This run uses the IHP SG13G2 PDK with a modified .lib file. The gates' delay, capacitance and power values were changed, so the results differ from those of the original IHP SG13G2. The other PDK files (.lef, .gds, wire RC) are unchanged.

--- src/rtl/fft16_pkg.sv ---
// Shared constants, FSM state type and bus slicing helper for the FFT16 input buffer.
package fft16_pkg;

  localparam int N_POINTS = 16;
  localparam int IDX_W    = 4;
  localparam logic [IDX_W-1:0] LAST_IDX = IDX_W'(N_POINTS - 1);

  typedef enum logic [1:0] {
    IDLE  = 2'd0,
    START = 2'd1,
    WAIT  = 2'd2
  } state_t;

  // Low bit of sample k on a flattened bus of w-bit words.
  function automatic int slice_lo(input int k, input int w);
    return k * w;
  endfunction

endpackage

--- src/rtl/fft16_frame_bank.sv ---
// One 16-entry complex sample bank; single write port, all entries visible on flat buses.
module fft16_frame_bank
  import fft16_pkg::*;
#(
  parameter int WORD_SIZE = 16
) (
  input  logic                            clk,
  input  logic                            rst,
  input  logic                            we,
  input  logic [IDX_W-1:0]                widx,
  input  logic [WORD_SIZE-1:0]            wre,
  input  logic [WORD_SIZE-1:0]            wim,
  output logic [N_POINTS*WORD_SIZE-1:0]   re,
  output logic [N_POINTS*WORD_SIZE-1:0]   im
);

  logic [WORD_SIZE-1:0] mem_re [N_POINTS];
  logic [WORD_SIZE-1:0] mem_im [N_POINTS];

  // Sample storage: cleared on reset, one entry written per accepted sample.
  always_ff @(posedge clk) begin
    if (rst) begin
      for (int k = 0; k < N_POINTS; k++) begin
        mem_re[k] <= '0;
        mem_im[k] <= '0;
      end
    end else if (we) begin
      mem_re[widx] <= wre;
      mem_im[widx] <= wim;
    end
  end

  for (genvar k = 0; k < N_POINTS; k++) begin : g_flat
    assign re[slice_lo(k, WORD_SIZE) +: WORD_SIZE] = mem_re[k];
    assign im[slice_lo(k, WORD_SIZE) +: WORD_SIZE] = mem_im[k];
  end

endmodule

--- src/rtl/fft16_input_buffer.sv ---
// Ping-pong frame assembler feeding FFT16_top: serial valid/ready samples in,
// one 16-sample frame presented in parallel with a start strobe, held until
// the FFT signals completion.
//
// state | meaning
// ------+----------------------------------------------------------
// IDLE  | no frame presented; waiting for bank rd_bank to fill
// START | frame in rd_bank valid; o_start pulses for this one cycle
// WAIT  | FFT working on rd_bank; release on i_fft_done
module fft16_input_buffer #(
  parameter int WORD_SIZE = 16,
  parameter int N_POINTS  = 16
) (
  input  logic                          i_clk,
  input  logic                          i_rst,
  input  logic                          i_valid,
  input  logic [WORD_SIZE-1:0]          i_re,
  input  logic [WORD_SIZE-1:0]          i_im,
  output logic                          o_ready,
  output logic [N_POINTS*WORD_SIZE-1:0] o_frame_re,
  output logic [N_POINTS*WORD_SIZE-1:0] o_frame_im,
  output logic                          o_start,
  input  logic                          i_fft_done,
  output logic                          o_busy,
  output logic [7:0]                    o_frame_cnt
);

  import fft16_pkg::*;

  if (N_POINTS != fft16_pkg::N_POINTS) begin : g_bad_n_points
    $error("fft16_input_buffer supports only N_POINTS = 16");
  end

  state_t                        state, state_nxt;
  logic                          wr_bank, rd_bank;
  logic [IDX_W-1:0]              wr_idx;
  logic [1:0]                    bank_full, bank_full_nxt;
  logic                          xfer, last_xfer, rel_frame;
  logic [N_POINTS*WORD_SIZE-1:0] b0_re, b0_im, b1_re, b1_im;

  assign o_ready   = ~bank_full[wr_bank];
  assign xfer      = i_valid & o_ready;
  assign last_xfer = xfer & (wr_idx == LAST_IDX);
  assign rel_frame = (state == WAIT) & i_fft_done;
  assign o_busy    = (state != IDLE);

  fft16_frame_bank #(.WORD_SIZE(WORD_SIZE)) u_bank0 (
    .clk  (i_clk),
    .rst  (i_rst),
    .we   (xfer & ~wr_bank),
    .widx (wr_idx),
    .wre  (i_re),
    .wim  (i_im),
    .re   (b0_re),
    .im   (b0_im)
  );

  fft16_frame_bank #(.WORD_SIZE(WORD_SIZE)) u_bank1 (
    .clk  (i_clk),
    .rst  (i_rst),
    .we   (xfer & wr_bank),
    .widx (wr_idx),
    .wre  (i_re),
    .wim  (i_im),
    .re   (b1_re),
    .im   (b1_im)
  );

  // The read bank is always full while presented, so this mux is stable from START to release.
  assign o_frame_re = rd_bank ? b1_re : b0_re;
  assign o_frame_im = rd_bank ? b1_im : b0_im;

  // Full flags: release and fill always target different banks, so both may happen in one cycle.
  always_comb begin
    bank_full_nxt = bank_full;
    if (rel_frame) bank_full_nxt[rd_bank] = 1'b0;
    if (last_xfer) bank_full_nxt[wr_bank] = 1'b1;
  end

  // Read FSM next state and Moore start strobe.
  always_comb begin
    state_nxt = state;
    o_start   = 1'b0;
    case (state)
      IDLE:    if (bank_full[rd_bank]) state_nxt = START;
      START: begin
        o_start   = 1'b1;
        state_nxt = WAIT;
      end
      WAIT:    if (i_fft_done) state_nxt = IDLE;
      default: state_nxt = IDLE;
    endcase
  end

  // Write pointer, bank pointers, full flags, FSM state and frame counter.
  always_ff @(posedge i_clk) begin
    if (i_rst) begin
      state       <= IDLE;
      wr_bank     <= 1'b0;
      rd_bank     <= 1'b0;
      wr_idx      <= '0;
      bank_full   <= 2'b00;
      o_frame_cnt <= 8'd0;
    end else begin
      state     <= state_nxt;
      bank_full <= bank_full_nxt;
      if (xfer) begin
        wr_idx <= last_xfer ? '0 : wr_idx + IDX_W'(1);
        if (last_xfer) wr_bank <= ~wr_bank;
      end
      if (rel_frame) begin
        rd_bank     <= ~rd_bank;
        o_frame_cnt <= o_frame_cnt + 8'd1;
      end
    end
  end

endmodule
--- config.mk ---
export PLATFORM = ihp-sg13g2
export DESIGN_NAME = fft16_input_buffer
export DESIGN_NICKNAME = d
export VERILOG_FILES = /design/src/rtl/fft16_pkg.sv /design/src/rtl/fft16_frame_bank.sv /design/src/rtl/fft16_input_buffer.sv
export SDC_FILE = /design/constraint.sdc
export NUM_CORES = 1
export LEC_CHECK = 0
export ABC_AREA = 1
export BUFFER_PORTS_ARGS = -buffer_cell sg13g2_buf_2
export CAP_MARGIN = 20
export CORE_UTILIZATION = 50
export CTS_CLUSTER_DIAMETER = 100
export DETAILED_ROUTE_END_ITERATION = 7
export LIB_FILES = /design/modified/sg13g2_stdcell_typ_1p20V_25C.lib
export PLACE_DENSITY = 0.69
export SLEW_MARGIN = 30
export SYNTH_ARGS = -nofsm -noshare
export SYNTH_HDL_FRONTEND = slang
export SYNTH_SLANG_ARGS = --single-unit
--- constraint.sdc ---
create_clock -name i_clk -period 1.15 [get_ports i_clk]
set_input_delay 0.23 -clock i_clk [delete_from_list [all_inputs] [get_ports i_clk]]
set_output_delay 0.23 -clock i_clk [all_outputs]
set_load 0.01 [all_outputs]
--- ihp-sg13g2_excerpts/config.mk ---
# From ihp-sg13g2/config.mk (excerpt)
# A value set with ?= is a default, which the design's own settings replace.
export DONT_USE_CELLS += \
sg13g2_lgcp_1 \
sg13g2_sighold \
sg13g2_slgcp_1 \
sg13g2_dfrbp_2
export IO_PLACER_V ?= Metal2
export IO_PLACER_H ?= Metal3
export MIN_ROUTING_LAYER    ?= Metal2
export MAX_ROUTING_LAYER    ?= Metal5
--- ihp-sg13g2_excerpts/tech.lef ---
# From ihp-sg13g2/lef/sg13g2_tech.lef (excerpt)
LAYER Metal2
  TYPE ROUTING ;
  DIRECTION VERTICAL ;
  PITCH 0.48 ;
  WIDTH 0.20 ;
END Metal2
LAYER Metal3
  TYPE ROUTING ;
  DIRECTION HORIZONTAL ;
  PITCH 0.42 ;
  WIDTH 0.20 ;
END Metal3
LAYER Metal4
  TYPE ROUTING ;
  DIRECTION VERTICAL ;
  PITCH 0.48 ;
  WIDTH 0.20 ;
END Metal4
LAYER Metal5
  TYPE ROUTING ;
  DIRECTION HORIZONTAL ;
  PITCH 0.42 ;
  WIDTH 0.20 ;
END Metal5
# From ihp-sg13g2/lef/sg13g2_stdcell.lef (excerpt)
SITE CoreSite
  CLASS CORE ;
  SIZE 0.48 BY 3.78 ;
END CoreSite
--- ihp-sg13g2_excerpts/setRC.tcl ---
# From ihp-sg13g2/setRC.tcl (excerpt)
# kohm/um and pF/um, for estimates until the routed wires are extracted.
set_layer_rc -layer Metal2 -resistance 2.53519E-03 -capacitance 1.69121E-04
set_layer_rc -layer Metal3 -resistance 1.54329E-03 -capacitance 1.82832E-04
set_layer_rc -layer Metal4 -resistance 6.31424E-04 -capacitance 1.66454E-04
set_layer_rc -layer Metal5 -resistance 6.84051E-04 -capacitance 8.57431E-05
set_wire_rc -signal -resistance 2.07259E-03 -capacitance 1.73072E-04
set_wire_rc -clock -resistance 2.48603E-03 -capacitance 1.44812E-04
--- ihp-sg13g2_excerpts/modified/cells.lib ---
/* Modified .lib (not the original IHP SG13G2 values) */
/* An excerpt, not the whole library; the values are the modified ones that the flow read. It holds,
   for a selection of cell families, the type with the most instances after synthesis (run 1). Some
   cells of the worst setup path after layout (run 1) are included. Delay tables are given for some
   arcs of that path, cut to the rows and columns near its slews and loads. Where several tables fit
   an arc's edges, the slowest sets its delay; tables that set no delay on this path are left out.
   Further tables are examples, with their first few index points only. Other cells, attributes and
   tables are omitted. */
/* /design/modified/sg13g2_stdcell_typ_1p20V_25C.lib (modified) */
library (sg13g2_stdcell_typ_1p20V_25C) {
  delay_model : table_lookup;
  capacitive_load_unit (1,pf);
  leakage_power_unit : "1pW";
  time_unit : "1ns";
  voltage_unit : "1V";
  input_threshold_pct_fall : 50;
  input_threshold_pct_rise : 50;
  nom_voltage : 1.2;
  output_threshold_pct_fall : 50;
  output_threshold_pct_rise : 50;
  slew_lower_threshold_pct_fall : 20;
  slew_lower_threshold_pct_rise : 20;
  slew_upper_threshold_pct_fall : 80;
  slew_upper_threshold_pct_rise : 80;
  power_lut_template (POWER_7x7ds1) {
    variable_1 : input_transition_time;
    variable_2 : total_output_net_capacitance;
  }
  lu_table_template (TIMING_DELAY_7x7ds1) {
    variable_1 : input_net_transition;
    variable_2 : total_output_net_capacitance;
  }
  power_lut_template (passive_POWER_7x1ds1) {
    variable_1 : input_transition_time;
  }
  cell (sg13g2_a21oi_1) {
    area : 9.072;
    cell_leakage_power : 156.833;
    pin (Y) {
      direction : "output";
      function : "!((A1*A2)+B1)";
      max_capacitance : 0.3;
      timing () {
        related_pin : "A1";
        timing_sense : negative_unate;
        timing_type : combinational;
        cell_rise (TIMING_DELAY_7x7ds1) {
          index_1 ("0.0186, 0.0966, 0.174");
          index_2 ("0.001, 0.0234");
          values ( \
            "0.0337753, 0.128666", \
            "0.0523064, 0.152037", \
            "0.0624504, 0.171685" \
          );
        }
      }
    }
    pin (A1) {
      direction : "input";
      capacitance : 0.00210974;
    }
    pin (A2) {
      direction : "input";
      capacitance : 0.00213464;
    }
    pin (B1) {
      direction : "input";
      capacitance : 0.0020148;
    }
  }
  cell (sg13g2_and2_1) {
    area : 9.072;
    cell_leakage_power : 196.782;
    pin (X) {
      direction : "output";
      function : "(A*B)";
      max_capacitance : 0.3;
      timing () {
        related_pin : "A";
        timing_sense : positive_unate;
        timing_type : combinational;
        cell_rise (TIMING_DELAY_7x7ds1) {
          index_1 ("0.0186, 0.0966, 0.174");
          index_2 ("0.001, 0.0234, 0.039");
          values ( \
            "0.0437563, 0.0891541, 0.117998", \
            "0.0650016, 0.111042, 0.139836", \
            "0.0789433, 0.125529, 0.154472" \
          );
        }
      }
    }
    pin (A) {
      direction : "input";
      capacitance : 0.00231373;
    }
    pin (B) {
      direction : "input";
      capacitance : 0.00230787;
    }
  }
  cell (sg13g2_buf_16) {
    area : 45.36;
    pin (X) {
      direction : "output";
      function : "A";
      max_capacitance : 4.8;
      timing () {
        related_pin : "A";
        timing_sense : positive_unate;
        timing_type : combinational;
        cell_rise (TIMING_DELAY_7x7ds1) {
          index_1 ("0.0186, 0.0966, 0.174");
          index_2 ("0.001, 0.3744");
          values ( \
            "0.0542905, 0.126044", \
            "0.0908017, 0.163713", \
            "0.114485, 0.189352" \
          );
        }
      }
    }
    pin (A) {
      direction : "input";
      capacitance : 0.0160269;
    }
  }
  cell (sg13g2_buf_2) {
    area : 9.072;
    pin (X) {
      direction : "output";
      function : "A";
      max_capacitance : 0.6;
      timing () {
        related_pin : "A";
        timing_sense : positive_unate;
        timing_type : combinational;
        cell_fall (TIMING_DELAY_7x7ds1) {
          index_1 ("0.0186, 0.0966");
          index_2 ("0.001, 0.0468");
          values ( \
            "0.0592163, 0.118891", \
            "0.0944088, 0.155345" \
          );
        }
      }
    }
    pin (A) {
      direction : "input";
      capacitance : 0.0024621;
    }
  }
  cell (sg13g2_buf_8) {
    area : 23.5872;
    cell_leakage_power : 554.152;
    pin (X) {
      direction : "output";
      function : "A";
      max_capacitance : 2.4;
    }
    pin (A) {
      direction : "input";
      capacitance : 0.00805183;
    }
  }
  cell (sg13g2_dfrbpq_1) {
    area : 48.9888;
    cell_leakage_power : 428.833;
    pin (Q) {
      direction : "output";
      function : "IQ";
      max_capacitance : 0.3;
    }
    pin (CLK) {
      direction : "input";
      capacitance : 0.00268659;
      internal_power () {
        rise_power (passive_POWER_7x1ds1) {
          index_1 ("0.0186, 0.0966");
          values ( \
            "0.00762229, 0.00735574" \
          );
        }
      }
    }
    pin (D) {
      direction : "input";
      capacitance : 0.00137703;
    }
    pin (RESET_B) {
      direction : "input";
      capacitance : 0.00493406;
    }
    ff (IQ,IQN) {
      clear : "RESET_B'";
      clocked_on : "CLK";
      next_state : "D";
    }
  }
  cell (sg13g2_dfrbpq_2) {
    area : 50.8032;
    pin (Q) {
      direction : "output";
      function : "IQ";
      max_capacitance : 0.6;
      timing () {
        related_pin : "CLK";
        timing_sense : non_unate;
        timing_type : rising_edge;
        cell_rise (TIMING_DELAY_7x7ds1) {
          index_1 ("0.0186, 0.0966");
          index_2 ("0.001, 0.0468, 0.078");
          values ( \
            "0.120585, 0.172256, 0.203619", \
            "0.14762, 0.199285, 0.230624" \
          );
        }
      }
    }
    pin (CLK) {
      direction : "input";
      capacitance : 0.00269569;
    }
    pin (D) {
      direction : "input";
      capacitance : 0.00138058;
    }
    pin (RESET_B) {
      direction : "input";
      capacitance : 0.0049768;
    }
    ff (IQ,IQN) {
      clear : "RESET_B'";
      clocked_on : "CLK";
      next_state : "D";
    }
  }
  cell (sg13g2_inv_1) {
    area : 5.4432;
    cell_leakage_power : 70.5636;
    pin (Y) {
      direction : "output";
      function : "!(A)";
      max_capacitance : 0.3;
      timing () {
        related_pin : "A";
        timing_sense : negative_unate;
        timing_type : combinational;
        cell_rise (TIMING_DELAY_7x7ds1) {
          index_1 ("0.0186, 0.0966");
          index_2 ("0.001, 0.0234, 0.039");
          values ( \
            "0.0180969, 0.0747093, 0.112761", \
            "0.0350534, 0.112094, 0.151661" \
          );
        }
      }
    }
    pin (A) {
      direction : "input";
      capacitance : 0.00229396;
    }
  }
  cell (sg13g2_mux2_1) {
    area : 18.144;
    cell_leakage_power : 278.363;
    pin (X) {
      direction : "output";
      function : "(!S*A0)+(S*A1)";
      max_capacitance : 0.3;
      timing () {
        related_pin : "S";
        timing_sense : negative_unate;
        timing_type : combinational;
        when : "(A0 * !A1)";
        cell_fall (TIMING_DELAY_7x7ds1) {
          index_1 ("0.0186, 0.0966");
          index_2 ("0.001, 0.0234");
          values ( \
            "0.12336, 0.182169", \
            "0.153073, 0.211817" \
          );
        }
      }
      internal_power () {
        related_pin : "S";
        rise_power (POWER_7x7ds1) {
          index_1 ("0.0186, 0.0966");
          index_2 ("0.001, 0.0234, 0.039");
          values ( \
            "0.00535529, 0.00557985, 0.00559607", \
            "0.0053014, 0.00551457, 0.00554903" \
          );
        }
      }
    }
    pin (A0) {
      direction : "input";
      capacitance : 0.0025303;
    }
    pin (A1) {
      direction : "input";
      capacitance : 0.002625;
    }
    pin (S) {
      direction : "input";
      capacitance : 0.00459578;
    }
  }
  cell (sg13g2_nand2_1) {
    area : 7.2576;
    cell_leakage_power : 64.184;
    pin (Y) {
      direction : "output";
      function : "!(A*B)";
      max_capacitance : 0.3;
      timing () {
        related_pin : "A";
        timing_sense : negative_unate;
        timing_type : combinational;
        cell_rise (TIMING_DELAY_7x7ds1) {
          index_1 ("0.0186, 0.0966");
          index_2 ("0.001, 0.0234, 0.039");
          values ( \
            "0.020219, 0.0773057, 0.115785", \
            "0.038898, 0.115267, 0.155119" \
          );
        }
      }
      internal_power () {
        related_pin : "B";
        rise_power (POWER_7x7ds1) {
          index_1 ("0.0186, 0.0966");
          index_2 ("0.001, 0.0234");
          values ( \
            "0.00151534, 0.00162995", \
            "0.00139683, 0.0015242" \
          );
        }
      }
    }
    pin (A) {
      direction : "input";
      capacitance : 0.00213559;
    }
    pin (B) {
      direction : "input";
      capacitance : 0.00220381;
    }
  }
  cell (sg13g2_nor2_1) {
    area : 7.2576;
    cell_leakage_power : 73.8019;
    pin (Y) {
      direction : "output";
      function : "!(A+B)";
      max_capacitance : 0.3;
      timing () {
        related_pin : "A";
        timing_sense : negative_unate;
        timing_type : combinational;
        cell_rise (TIMING_DELAY_7x7ds1) {
          index_1 ("0.0186, 0.0966, 0.174");
          index_2 ("0.001, 0.0234");
          values ( \
            "0.029783, 0.122771", \
            "0.0465835, 0.144868", \
            "0.0557123, 0.164149" \
          );
        }
      }
    }
    pin (A) {
      direction : "input";
      capacitance : 0.00307109;
    }
    pin (B) {
      direction : "input";
      capacitance : 0.00294825;
    }
  }
  cell (sg13g2_o21ai_1) {
    area : 9.072;
    cell_leakage_power : 88.648;
    pin (Y) {
      direction : "output";
      function : "!((A1+A2)*B1)";
      max_capacitance : 0.3;
      timing () {
        related_pin : "A1";
        timing_sense : negative_unate;
        timing_type : combinational;
        cell_rise (TIMING_DELAY_7x7ds1) {
          index_1 ("0.0186, 0.0966");
          index_2 ("0.001, 0.0234, 0.039");
          values ( \
            "0.0554784, 0.18561, 0.274717", \
            "0.0791391, 0.212507, 0.301848" \
          );
        }
      }
    }
    pin (A1) {
      direction : "input";
      capacitance : 0.00320297;
    }
    pin (A2) {
      direction : "input";
      capacitance : 0.00317357;
    }
    pin (B1) {
      direction : "input";
      capacitance : 0.00304915;
    }
  }
  cell (sg13g2_tiehi) {
    area : 7.2576;
    cell_leakage_power : 76.0666;
    pin (L_HI) {
      direction : "output";
      function : "1";
    }
  }
}
# results with the modified .lib
# Word-level counts from Yosys, hierarchy flattened
# Memory sizes are Yosys's and may differ from the RTL's.
# Index checks and enable logic that the tools add are counted.
# classes
add_sub_neg	2
magnitude_cmp	4
n_eq_ne	5
muxes	37
bitwise	11
reduce_logical	10
# ops
op	n
two-way mux 256 bit	2
two-way mux 16 bit	4
OR reduction 16 bit	4
two-way mux 4 bit	5
two-way mux 1 bit	19
adder 8 x 1 -> 8 bit (second input constant)	1
two-way mux 2 bit	4
case mux 2 bit (3 select lines)	1
bitwise AND 1 bit	5
adder 4 x 1 -> 4 bit (second input constant)	1
== test 4 bit (second input constant)	1
less-than comparator 1 x 2 -> 1 bit (second input constant)	2
!= test 2 bit (second input constant)	2
AND reduction 2 bit	2
NOT 1 bit	3
bitwise AND 2 bit	1
demux 1 bit (select 1 bit)	2
== test 2 x 1 -> 1 bit (second input constant)	1
== test 2 bit (second input constant)	1
>= comparator 1 bit (second input constant)	2
logical AND 1 bit	2
logical NOT 2 bit	1
NOT 2 bit	1
OR 2 bit	1
nonzero test 2 bit	1
# word_totals
regBits	18
ram_bits	1024
word_cells	79
n_memories	4
# memory_table
memory	depth	word_bits	read_ports	rd_clocked_by_memory_dff	write_ports	line	source
u_bank0.mem_im	16	16	16	0	16	fft16_frame_bank.sv:18	logic [WORD_SIZE-1:0] mem_im [N_POINTS];
u_bank0.mem_re	16	16	16	0	16	fft16_frame_bank.sv:17	logic [WORD_SIZE-1:0] mem_re [N_POINTS];
u_bank1.mem_im	16	16	16	0	16	fft16_frame_bank.sv:18	
u_bank1.mem_re	16	16	16	0	16	fft16_frame_bank.sv:17	

# Depth between registers and ports, before layout
# Gate-level depths: netlist (run 1).
# depth
ltp_word	10
mapped_depth	12
depth_no_buf	9

# Cells and area by module
# A second synthesis (run 1) with hierarchy kept.
# hier_totals
cells_unflattened	5412
area_unflattened_um2	100073.2
# by_module_without_submodules
module	n_inst	cells_each	area_each_um2	seq_area_each_um2
fft16_frame_bank at u_bank1	1	2369	43854.0	25082.3
fft16_frame_bank at u_bank0	1	2369	43500.2	25082.3
fft16_input_buffer	1	674	12718.9	881.8

# Least setup slack after synthesis (run 1)
# OpenSTA, ideal clock, no wires.
# synth_path
path_kind	input to register
startpoint	in i_rst
endpoint	mem u_bank0.mem_im[4][10]
setup_ns	0.084
t_arrival_ns	0.848
required_time_ns	1.066
path_slack_ns	0.218
stages	11
path_buffers	5
cell_sequence	buf_8 > nor3_2 > buf_8 > inv_8 > nor3_2 > buf_8 > nor2_2 > buf_8 > buf_16 > nand2_2 > nand2_2
# synth_lines
item	line	source
start, declared	fft16_input_buffer.sv:15	input logic i_rst,
end, declared	fft16_frame_bank.sv:18	

# Worst setup path after layout (run 1)
# layout_path
startpoint	reg rd_bank
endpoint	out o_frame_im[153]
# layout_via
elab_chain_len	1
# layout_rtl
item	line	source
start, declared	fft16_input_buffer.sv:35	logic wr_bank, rd_bank;
start signal, assigned	fft16_input_buffer.sv:112	rd_bank <= ~rd_bank;
two-way mux 256 bit	fft16_input_buffer.sv:71	assign o_frame_im = rd_bank ? b1_im : b0_im;
end, declared	fft16_input_buffer.sv:21	output logic [N_POINTS*WORD_SIZE-1:0] o_frame_im,
# Every way passes these cells.

# Use of the excerpt's cells after synthesis (run 1)
# synth_cells_by_type
lib_cell	n	total_area_um2
dfrbpq_1	1042	51046.3
nand2_1	927	6727.8
o21ai_1	552	5007.7
mux2_1	320	5806.1
inv_1	239	1300.9
a21oi_1	210	1905.1
nor2_1	210	1524.1
buf_8	146	3443.7
and2_1	129	1170.3
buf_16	65	2948.4
buf_2	64	580.6
tiehi	1	7.3
other types (15)	1123	12259.9
all cells	5028	93728.3

# Slew, load and delay along the final worst setup path (run 1)
# Extracted parasitics: loads include the wires, and delays are computed at the effective capacitance, not at the whole load.
# layout_launch
path_kind	register to output
launch_clock_arrival_ns	0.3828
# layout_path_arcs
lib_cell	pins	edge_in_out	input_wire_delay_ns	input_transition_ns	fanout	load_cap_pF	arc_delay_ns	t_out_ns
dfrbpq_2	CLK->Q	rise->rise	0.0000	0.0247	3	0.0564	0.1834	0.5662
buf_16	A->X	rise->rise	0.0011	0.0874	8	0.1155	0.1065	0.6738
buf_8	A->X	rise->rise	0.0023	0.0425	8	0.0812	0.0947	0.7707
buf_8	A->X	rise->rise	0.0025	0.0513	3	0.0224	0.0777	0.8509
buf_8	A->X	rise->rise	0.0002	0.0249	8	0.0572	0.0779	0.9290
mux2_1	S->X	rise->fall	0.0001	0.0392	1	0.0118	0.1594	1.0884
buf_2	A->X	fall->fall	0.0002	0.0526	1	0.0135	0.0908	1.1795
# layout_path_end
t_arrival_ns	1.1798
required_time_ns	0.9200
path_slack_ns	-0.2598

# results with the modified .lib
==> run metrics, run 1 <==
Vert. Die Dim about 470 um; CTS tree done; Lkg Pwr about 5900 nW; # Taps 0; PD cells 531 nW/um^2; Final min period around 1400 ps; dominant synthesized flop cell dfrbpq_1; Final WS setup -260 ps; Placed Cells 6872; Row Count 114; post-synth top area share 54.5%; Final Util 66.1%; root buffer cell buf_16; WP data arrival around 1200 ps; clk_skew between 10 and 15 ps; routed length per instance about 33 um; routability cong. between 0.5 and 0.6; peak fanout along the critical path 8; total CTS buffers 180; diode count 0; Boundary Pins around 560; TritonRoute pass-1 iters 5; status complete, but fails checks; synthesized area per cell approximately 19 um^2; first-pass GRT wire length between 300 and 400 mm; DR DRC count 0; Clock Latency Late Sink between 300 and 400 ps; post-synthesis cell type count 27; Final Setup Violations about 520; initial antenna violation count 0; yosys warns 1; Max Clock Freq 709 MHz; synth top area cells dfrbpq_1 (54%), nand2_2 (7.9%), nand2_1 (7.2%); sequential element share of the synthesized area between 50 and 60%; Post-Syn Instances approximately 5k; most frequent cell after synthesis dfrbpq_1; Tot Pwr approximately 65 mW; Initial Util 50.3%; worst hold path class in -> reg; vias in the first global route about 40k; routed via count ~40k; worst vdd ir 26100 uV; Max-cap violations 0; CTS H-tree lvls 5; period utilization 123%; R2R Setup Slk -20 ps; CTS Sinks 1042; Hold Fails Final Rpt 0; maximum clock path buffer count 4; Post-DP Area 107000 um^2; crit path capture type output port; nature of the critical path startpoint flip-flop; leading area contributor after synthesis dfrbpq_1; GRT Total Usage about an eighth; Vias/cell 5.59; IO buf count ~560; max-slew violations 0; slew margin rel. a little under nine tenths; clk slew on worst S/H paths 20 ps; area delta synth->final 31.5%; Design Area, Final 123000 um^2; synth cell count leaders dfrbpq_1 (1042), nand2_1 (927), nand2_2 (680), o21ai_1 (552), mux2_1 (320); layout net count 7143; final WL 233 mm; hold slack final 95.2 ps; Crit Path Class reg -> out; gr ovfl total 0; Detail Placement HPWL ~180 mm; die area approximately 220000 um^2; pre-CTS setup slack -133 ps; post-route ant nets 0; final non-filler cell total 7111; Mapped Area around 94000 um^2; synthesized flop and latch total roughly 1.0k; share of cells above drive strength 1 approximately a third; Critical Path RT slightly above 900 ps; setup TNS -91710 ps; core area 186000 um^2; pins over their fanout limit 1; RSZ-0062 raised after global routing yes; violated checks fanout limit, setup timing; die span in x around 470 um; Slew @ Worst Pin ~350 ps; largest net degree at the start of global routing 17; drt initial violations 2596
-- critical path, cell delays in order (launching register included) --
cell and delay [ps]:
dfrbpq_2 180, buf_16 110, buf_8 90, buf_8 80
buf_8 80, mux2_1 160, buf_2 90
-- repair_timing --
action	CTS	global route
setup buffers	36	28
setup endpoints to repair	513	596
hold buffers	6	0
gates resized for setup	620	303
pin swaps	74	53
hold endpoints to repair	11	0
-- layout make-up --
class | count | area [um^2]
sequential | 1042 | 51000
tie | 1042 | 7560
clock buffer | 185 | 8330
timing repair buffer | 1338 | 21000
clock inverter | 1 | 7.26
fill | 8364 | 63100
inverter | 255 | 1490
multi-input combinational | 3248 | 33800
-- registers in the layout, summed over array words and instances, names as in the netlist --
name / flops
rd_bank: 1
o_frame_cnt: 8
wr_idx: 4
wr_bank: 1
u_bank1.mem_im: 256
u_bank0.mem_im: 256
state: 2
u_bank1.mem_re: 256
u_bank0.mem_re: 256
bank_full: 2
-- metal layers --
layer,up-vias,wire length (um),global-route usage (%)
Metal1,20000,-,-
Metal4,8,10600,0.471
Metal3,1130,99400,20.7
Metal5,-,32,0
Metal2,18500,123000,33.1
-- power breakdown --
part           internal [mW]  switching (mW)
Sequential              34.1          0.0687
Clock                   17.4            11.3
Combinational          0.660            1.92
Total                   52.1            13.3
-- placed cells by master, fill, tap and decap left out, types with 22 or more instances in the layout --
cell | netlist | routed
inv_1 | 239 | 239
and2_1 | 129 | 129
buf_4 | 77 | 105
a21oi_1 | 210 | 22
nand3_1 | 35 | 35
tiehi | 1 | 1042
buf_2 | 64 | 577
nor2_1 | 210 | 77
mux2_1 | 320 | 233
buf_8 | 146 | 278
nor2_2 | 24 | 157
dfrbpq_1 | 1042 | 1041
o21ai_1 | 552 | 552
nand2_1 | 927 | 927
nand2_2 | 680 | 680
buf_16 | 65 | 312
a21o_1 | 128 | 128
mux2_2 | 0 | 87
a21oi_2 | 1 | 189
buf_1 | 130 | 245
-- final timing paths --
check                  startpoint                     end  cells past startpoint
max                       rd_bank         o_frame_im[153]                      6
min                      i_im[11]  u_bank1.mem_im[11][11]                      3
min reg2reg  u_bank0.mem_re[8][9]    u_bank0.mem_re[8][9]                      2
max reg2reg             wr_idx[0]   u_bank1.mem_re[8][11]                      8
-- logic make-up after synthesis --
logic type	Yosys count	share of synthesized area (%)
other cells	1	0.00774
mux	320	6.19
buf+inv	737	11.2
simple gates	2037	19.0
compound gates	891	9.13
flops	1042	54.5
No activity file was read; power rests on OpenSTA's default activity.
==> run 2: changes to the inputs <==
==> constraint.sdc (replaced) <==
create_clock -name i_clk -period 1.15 [get_ports i_clk]
set_input_delay 0.115 -clock i_clk [delete_from_list [all_inputs] [get_ports i_clk]]
set_output_delay 0.115 -clock i_clk [all_outputs]
set_load 0.01 [all_outputs]
# results with the modified .lib
==> run 2 against run 1 <==
Compared with the run above: the run still ends with fanout limit, setup timing unresolved; sequential cell count unchanged; sequential power about the same; first-iteration DRC count decreased by 11%; total power decreased by 0.27%; core utilization decreased by 1.9 points; non-clock buffer count decreased by 15; cell count decreased by 0.23%; critical endpoint is now o_frame_im[250].
==> run metrics, run 2 (synthesis results as in run 1) <==
status complete, but fails checks; violated checks fanout limit, setup timing; Max-cap violations 0; share of cells above drive strength 1 between 30% and 40%; Detail Placement HPWL 175 mm; IO buf count 558; die span in x approximately 470 um; total CTS buffers 180; max-slew violations 0; largest net degree at the start of global routing 17; peak fanout along the critical path 8; maximum clock path buffer count 4; worst hold path class in -> reg; TritonRoute pass-1 iters 5; Vert. Die Dim roughly 470 um; Final min period ~1300 ps; Critical Path RT 1030 ps; leading cell type in the layout, fill and taps excluded tiehi; crit path capture type output port; CP endpoint o_frame_im[250]; reg2reg end u_bank0.mem_im[14][8]; Row Count approximately 110; die area 219000 um^2; R2R Setup Slk -20 ps; most frequent cells in the layout tiehi (1042), dfrbpq_1 (1041), nand2_1 (927); # Taps 0; vias in the first global route between 30k and 40k; WP data arrival 1190 ps; DR DRC count 0; pins over their fanout limit 1; gr ovfl total 0; clk_skew between 10 and 15 ps; PD cells between 500 and 600 nW/um^2; CTS H-tree lvls 5; RR Startpoint wr_bank; diode count 0; RSZ-0062 raised after global routing yes; Vias/cell 5.53; routability cong. roughly 0.53; GRT Total Usage 13.1%; layout net count roughly 7.1k; final WL approximately 230 mm; Clock Latency Late Sink about 400 ps; worst vdd ir ~31000 uV; Initial Util between 50% and 60%; initial antenna violation count 0; Final WS setup -155 ps; nature of the critical path startpoint flip-flop; Slew @ Worst Pin approximately 360 ps; period utilization 113%; first-pass GRT wire length 324 mm; Min-Delay Path Depth 3; Boundary Pins about 560; Crit Path Class reg -> out; routed via count slightly below 40k; pre-CTS setup slack -150 ps; CTS tree done; root buffer cell buf_16; Max Clock Freq around 770 MHz; Setup crit start rd_bank; Tot Pwr 65.2 mW; area delta synth->final 27.7%; drt initial violations roughly 2.3k; core area 186000 um^2; Worst Reg-to-Reg Cells 9; Lkg Pwr 6040 nW; post-route ant nets 0; routed length per instance around 32 um; slew margin rel. 85.8%; Hold Fails Final Rpt 0; clk slew on worst S/H paths about 20 ps; Final Setup Violations between 500 and 600; CTS Sinks 1042
run 2: worst max-delay path, stage by stage (launching register included):
cell,delay (ps)
dfrbpq_2,170
buf_16,100
buf_16,70
buf_16,70
buf_16,80
buf_16,70
mux2_1,150
buf_2,90
run 2: layer usage:
metal / part of all wire (%) / global-route usage (%) / wire length, um
Metal2: 53 / 32.3 / 122000
Metal3: 43 / 20.7 / 99500
Metal4: 3.5 / 0.393 / 7990
Metal5: 0.0017 / 0 / 4
run 2: power breakdown:
| group | total, mW | switching, mW | internal, mW |
|---|---|---|---|
| combinational | 2.48 | 1.90 | 0.580 |
| clock | 28.6 | 11.2 | 17.5 |
| sequential | 34.1 | 0.0695 | 34.1 |
run 2: how the worst min path moves through the flow:
| stage | startpoint | endpoint | slack [ps] |
|---|---|---|---|
| finish | i_re[13] | u_bank0.mem_re[6][13] | 90 |
| global route | i_im[4] | u_bank1.mem_im[13][4] | 9 |
| CTS | i_im[2] | u_bank0.mem_im[0][2] | 1 |
| detailed placement | u_bank1.mem_re[4][11] | u_bank1.mem_re[4][11] | 200 |
| global placement | u_bank0.mem_im[15][0] | u_bank0.mem_im[15][0] | 200 |
| floorplan | u_bank0.mem_im[0][0] | u_bank0.mem_im[0][0] | 190 |
run 2: what timing repair did:
action / CTS / global route
pin swaps: 22 / 33
hold buffers: 32 / 1
hold endpoints to repair: 146 / 2
setup buffers: 17 / 27
resized for setup: 429 / 282
setup endpoints to repair: 512 / 695
run 2: cell type report:
class                   instances  area (um^2)
fillers                      8864        66700
flip-flops and latches       1042        51000
multi-input cells            3248        33300
repair buffers               1323        17900
clock buffers                 185         8360
tie cells                    1042         7560
inverters                     255         1490
run 2: per-stage QoR:
step	hold WS, ps	util, %	TNS, ps	instances	area [um^2]
global placement	198	56.1	0	6833	105000
finish	90.2	64.2	-37440	7095	120000
global route	8.77	64.2	-126790	7095	120000
CTS	1.18	62.8	-92350	7070	117000
detailed placement	201	56.1	-4170	6836	105000
floorplan	193	-	0	6069	101000
==> run 3: changes to the inputs <==
Settings changed: RECOVER_POWER from default to 50.
# results with the modified .lib
==> run 3 against run 2 <==
Compared with the run above: the run still ends with fanout limit, setup timing unresolved; core utilization fell by 0.15 points; largest power group unchanged; via count barely moved; worst setup slack got worse by 53 ps; non-clock buffer count did not move; first-iteration DRC count rose by 1.9%; critical endpoint is now u_bank0.mem_im[1][9].
==> run metrics, run 3 (synthesis results as in run 1) <==
worst vdd ir 31500 uV; die span in x 468 um; Initial Util 50.3%; clk_skew 9.05 ps; diode count 0; Boundary Pins roughly 560; Detail Placement HPWL 175 mm; Post-DP Area ~100000 um^2; Final min period approximately 1400 ps; Crit Path Class in -> reg; most frequent cells in the layout tiehi (1042), dfrbpq_1 (1041), nand2_1 (939); IO buf count approximately 560; hold slack final approximately 96 ps; Tot Pwr 65.2 mW; max-slew violations 0; peak fanout along the critical path 8; initial antenna violation count 0; Design Area, Final between 100000 and 150000 um^2; Vert. Die Dim 468 um; root buffer cell buf_16; violated checks fanout limit, setup timing; vias in the first global route 39.6k; WP data arrival about 1700 ps; nature of the critical path startpoint input port; pins over their fanout limit 1; pre-CTS setup slack -150 ps; layout net count just over 7k; Hold Fails Final Rpt 0; CTS H-tree lvls 5; maximum clock path buffer count 4; largest net degree at the start of global routing 17; slew margin rel. about 83%; routability cong. 0.531; Lkg Pwr just over 6000 nW; leading cell type in the layout, fill and taps excluded tiehi; total CTS buffers 180; post-route ant nets 0; Critical Path RT 1460 ps; PD cells about 550 nW/um^2; die area approximately 220000 um^2; Max Clock Freq 736 MHz; drt initial violations approximately 2.4k; Final Util 64.1%; Clock Latency Late Sink ~400 ps; # Taps 0; DR DRC count 0; Vias/cell between 5 and 6; Row Count between 100 and 150; area delta synth->final 27.4%; clk slew on worst S/H paths 20 ps; status complete, but fails checks; TritonRoute pass-1 iters 5; Max-cap violations 0; gr ovfl total 0; worst hold path class in -> reg; GRT Total Usage between 10% and 20%; RSZ-0062 raised after global routing yes; core area ~190000 um^2; period utilization 118%; Final Setup Violations roughly 1.2k; final WL 229 mm; routed length per instance ~32 um; first-pass GRT wire length roughly 320 mm; CTS Sinks 1042; Slew @ Worst Pin between 400 and 500 ps; routed via count ~39k; crit path capture type flip-flop; share of cells above drive strength 1 30.3%; Final WS setup -209 ps; CTS tree done
run 3: cell types whose count changed in the layout (fill, tap and decap cells not counted), moves of 5 or more:
cell and delta:
nor3_1 +5, nand2_1 +12, buf_1 +17, nand2_2 -12, nor3_2 -5, buf_2 -8
nor2_2 -8, nor2_1 +8, inv_4 -5, buf_8 -5
run 3: layer usage:
metal / up-vias / track usage (%) / part of all wire (%) / wire length, um
Metal3: 933 / 20.7 / 43 / 99500
Metal2: 18300 / 32.3 / 53 / 121000
Metal5: - / 0 / 0.0022 / 5
Metal1: 20000 / - / - / -
Metal4: 4 / 0.393 / 3.6 / 8320
run 3: what timing repair did:
item	CTS	global route
gates resized for setup	429	282
pin swaps	22	33
endpoints found under the hold margin	146	2
setup buffers	17	27
cloned	0	0
hold buffers	32	1
endpoints found under the setup margin	512	695
run 3: layout make-up:
| cell class | instances | area (um^2) |
|---|---|---|
| Fill cell | 8902 | 67000 |
| Sequential cell | 1042 | 51000 |
| Multi-Input combinational cell | 3248 | 33200 |
| Timing Repair Buffer | 1323 | 17700 |
| Clock buffer | 185 | 8360 |
| Tie cell | 1042 | 7560 |
| Inverter | 255 | 1460 |
run 3: worst max-delay path, stage by stage:
cell and delay (ps):
dlygate4sd3_1 380, buf_1 130, buf_1 210, buf_4 160, nor2_1 330, buf_2 250
nand2_2 60, nand2_2 30
run 3: through the flow:
stage	instances	TNS, ps
2_1_floorplan	6069	0
5_1_grt	7095	-228130
4_1_cts	7070	-92350
3_3_place_gp	6833	0
3_5_place_dp	6836	-4170
6_report	7095	-83300
run 3: final timing paths:
kind         depth (start not counted)                     to                   from  slack, ps
max                                  8   u_bank0.mem_im[1][9]                  i_rst       -210
min                                  3  u_bank0.mem_re[6][13]               i_re[13]        100
max reg2reg                         10   u_bank1.mem_im[7][5]                wr_bank       -140
min reg2reg                          2  u_bank0.mem_im[15][2]  u_bank0.mem_im[15][2]        200
run 3: power breakdown:
group | switching [mW] | internal (mW) | total [mW]
Clock | 11.2 | 17.5 | 28.6
Sequential | 0.0686 | 34.1 | 34.1
Combinational | 1.89 | 0.567 | 2.46
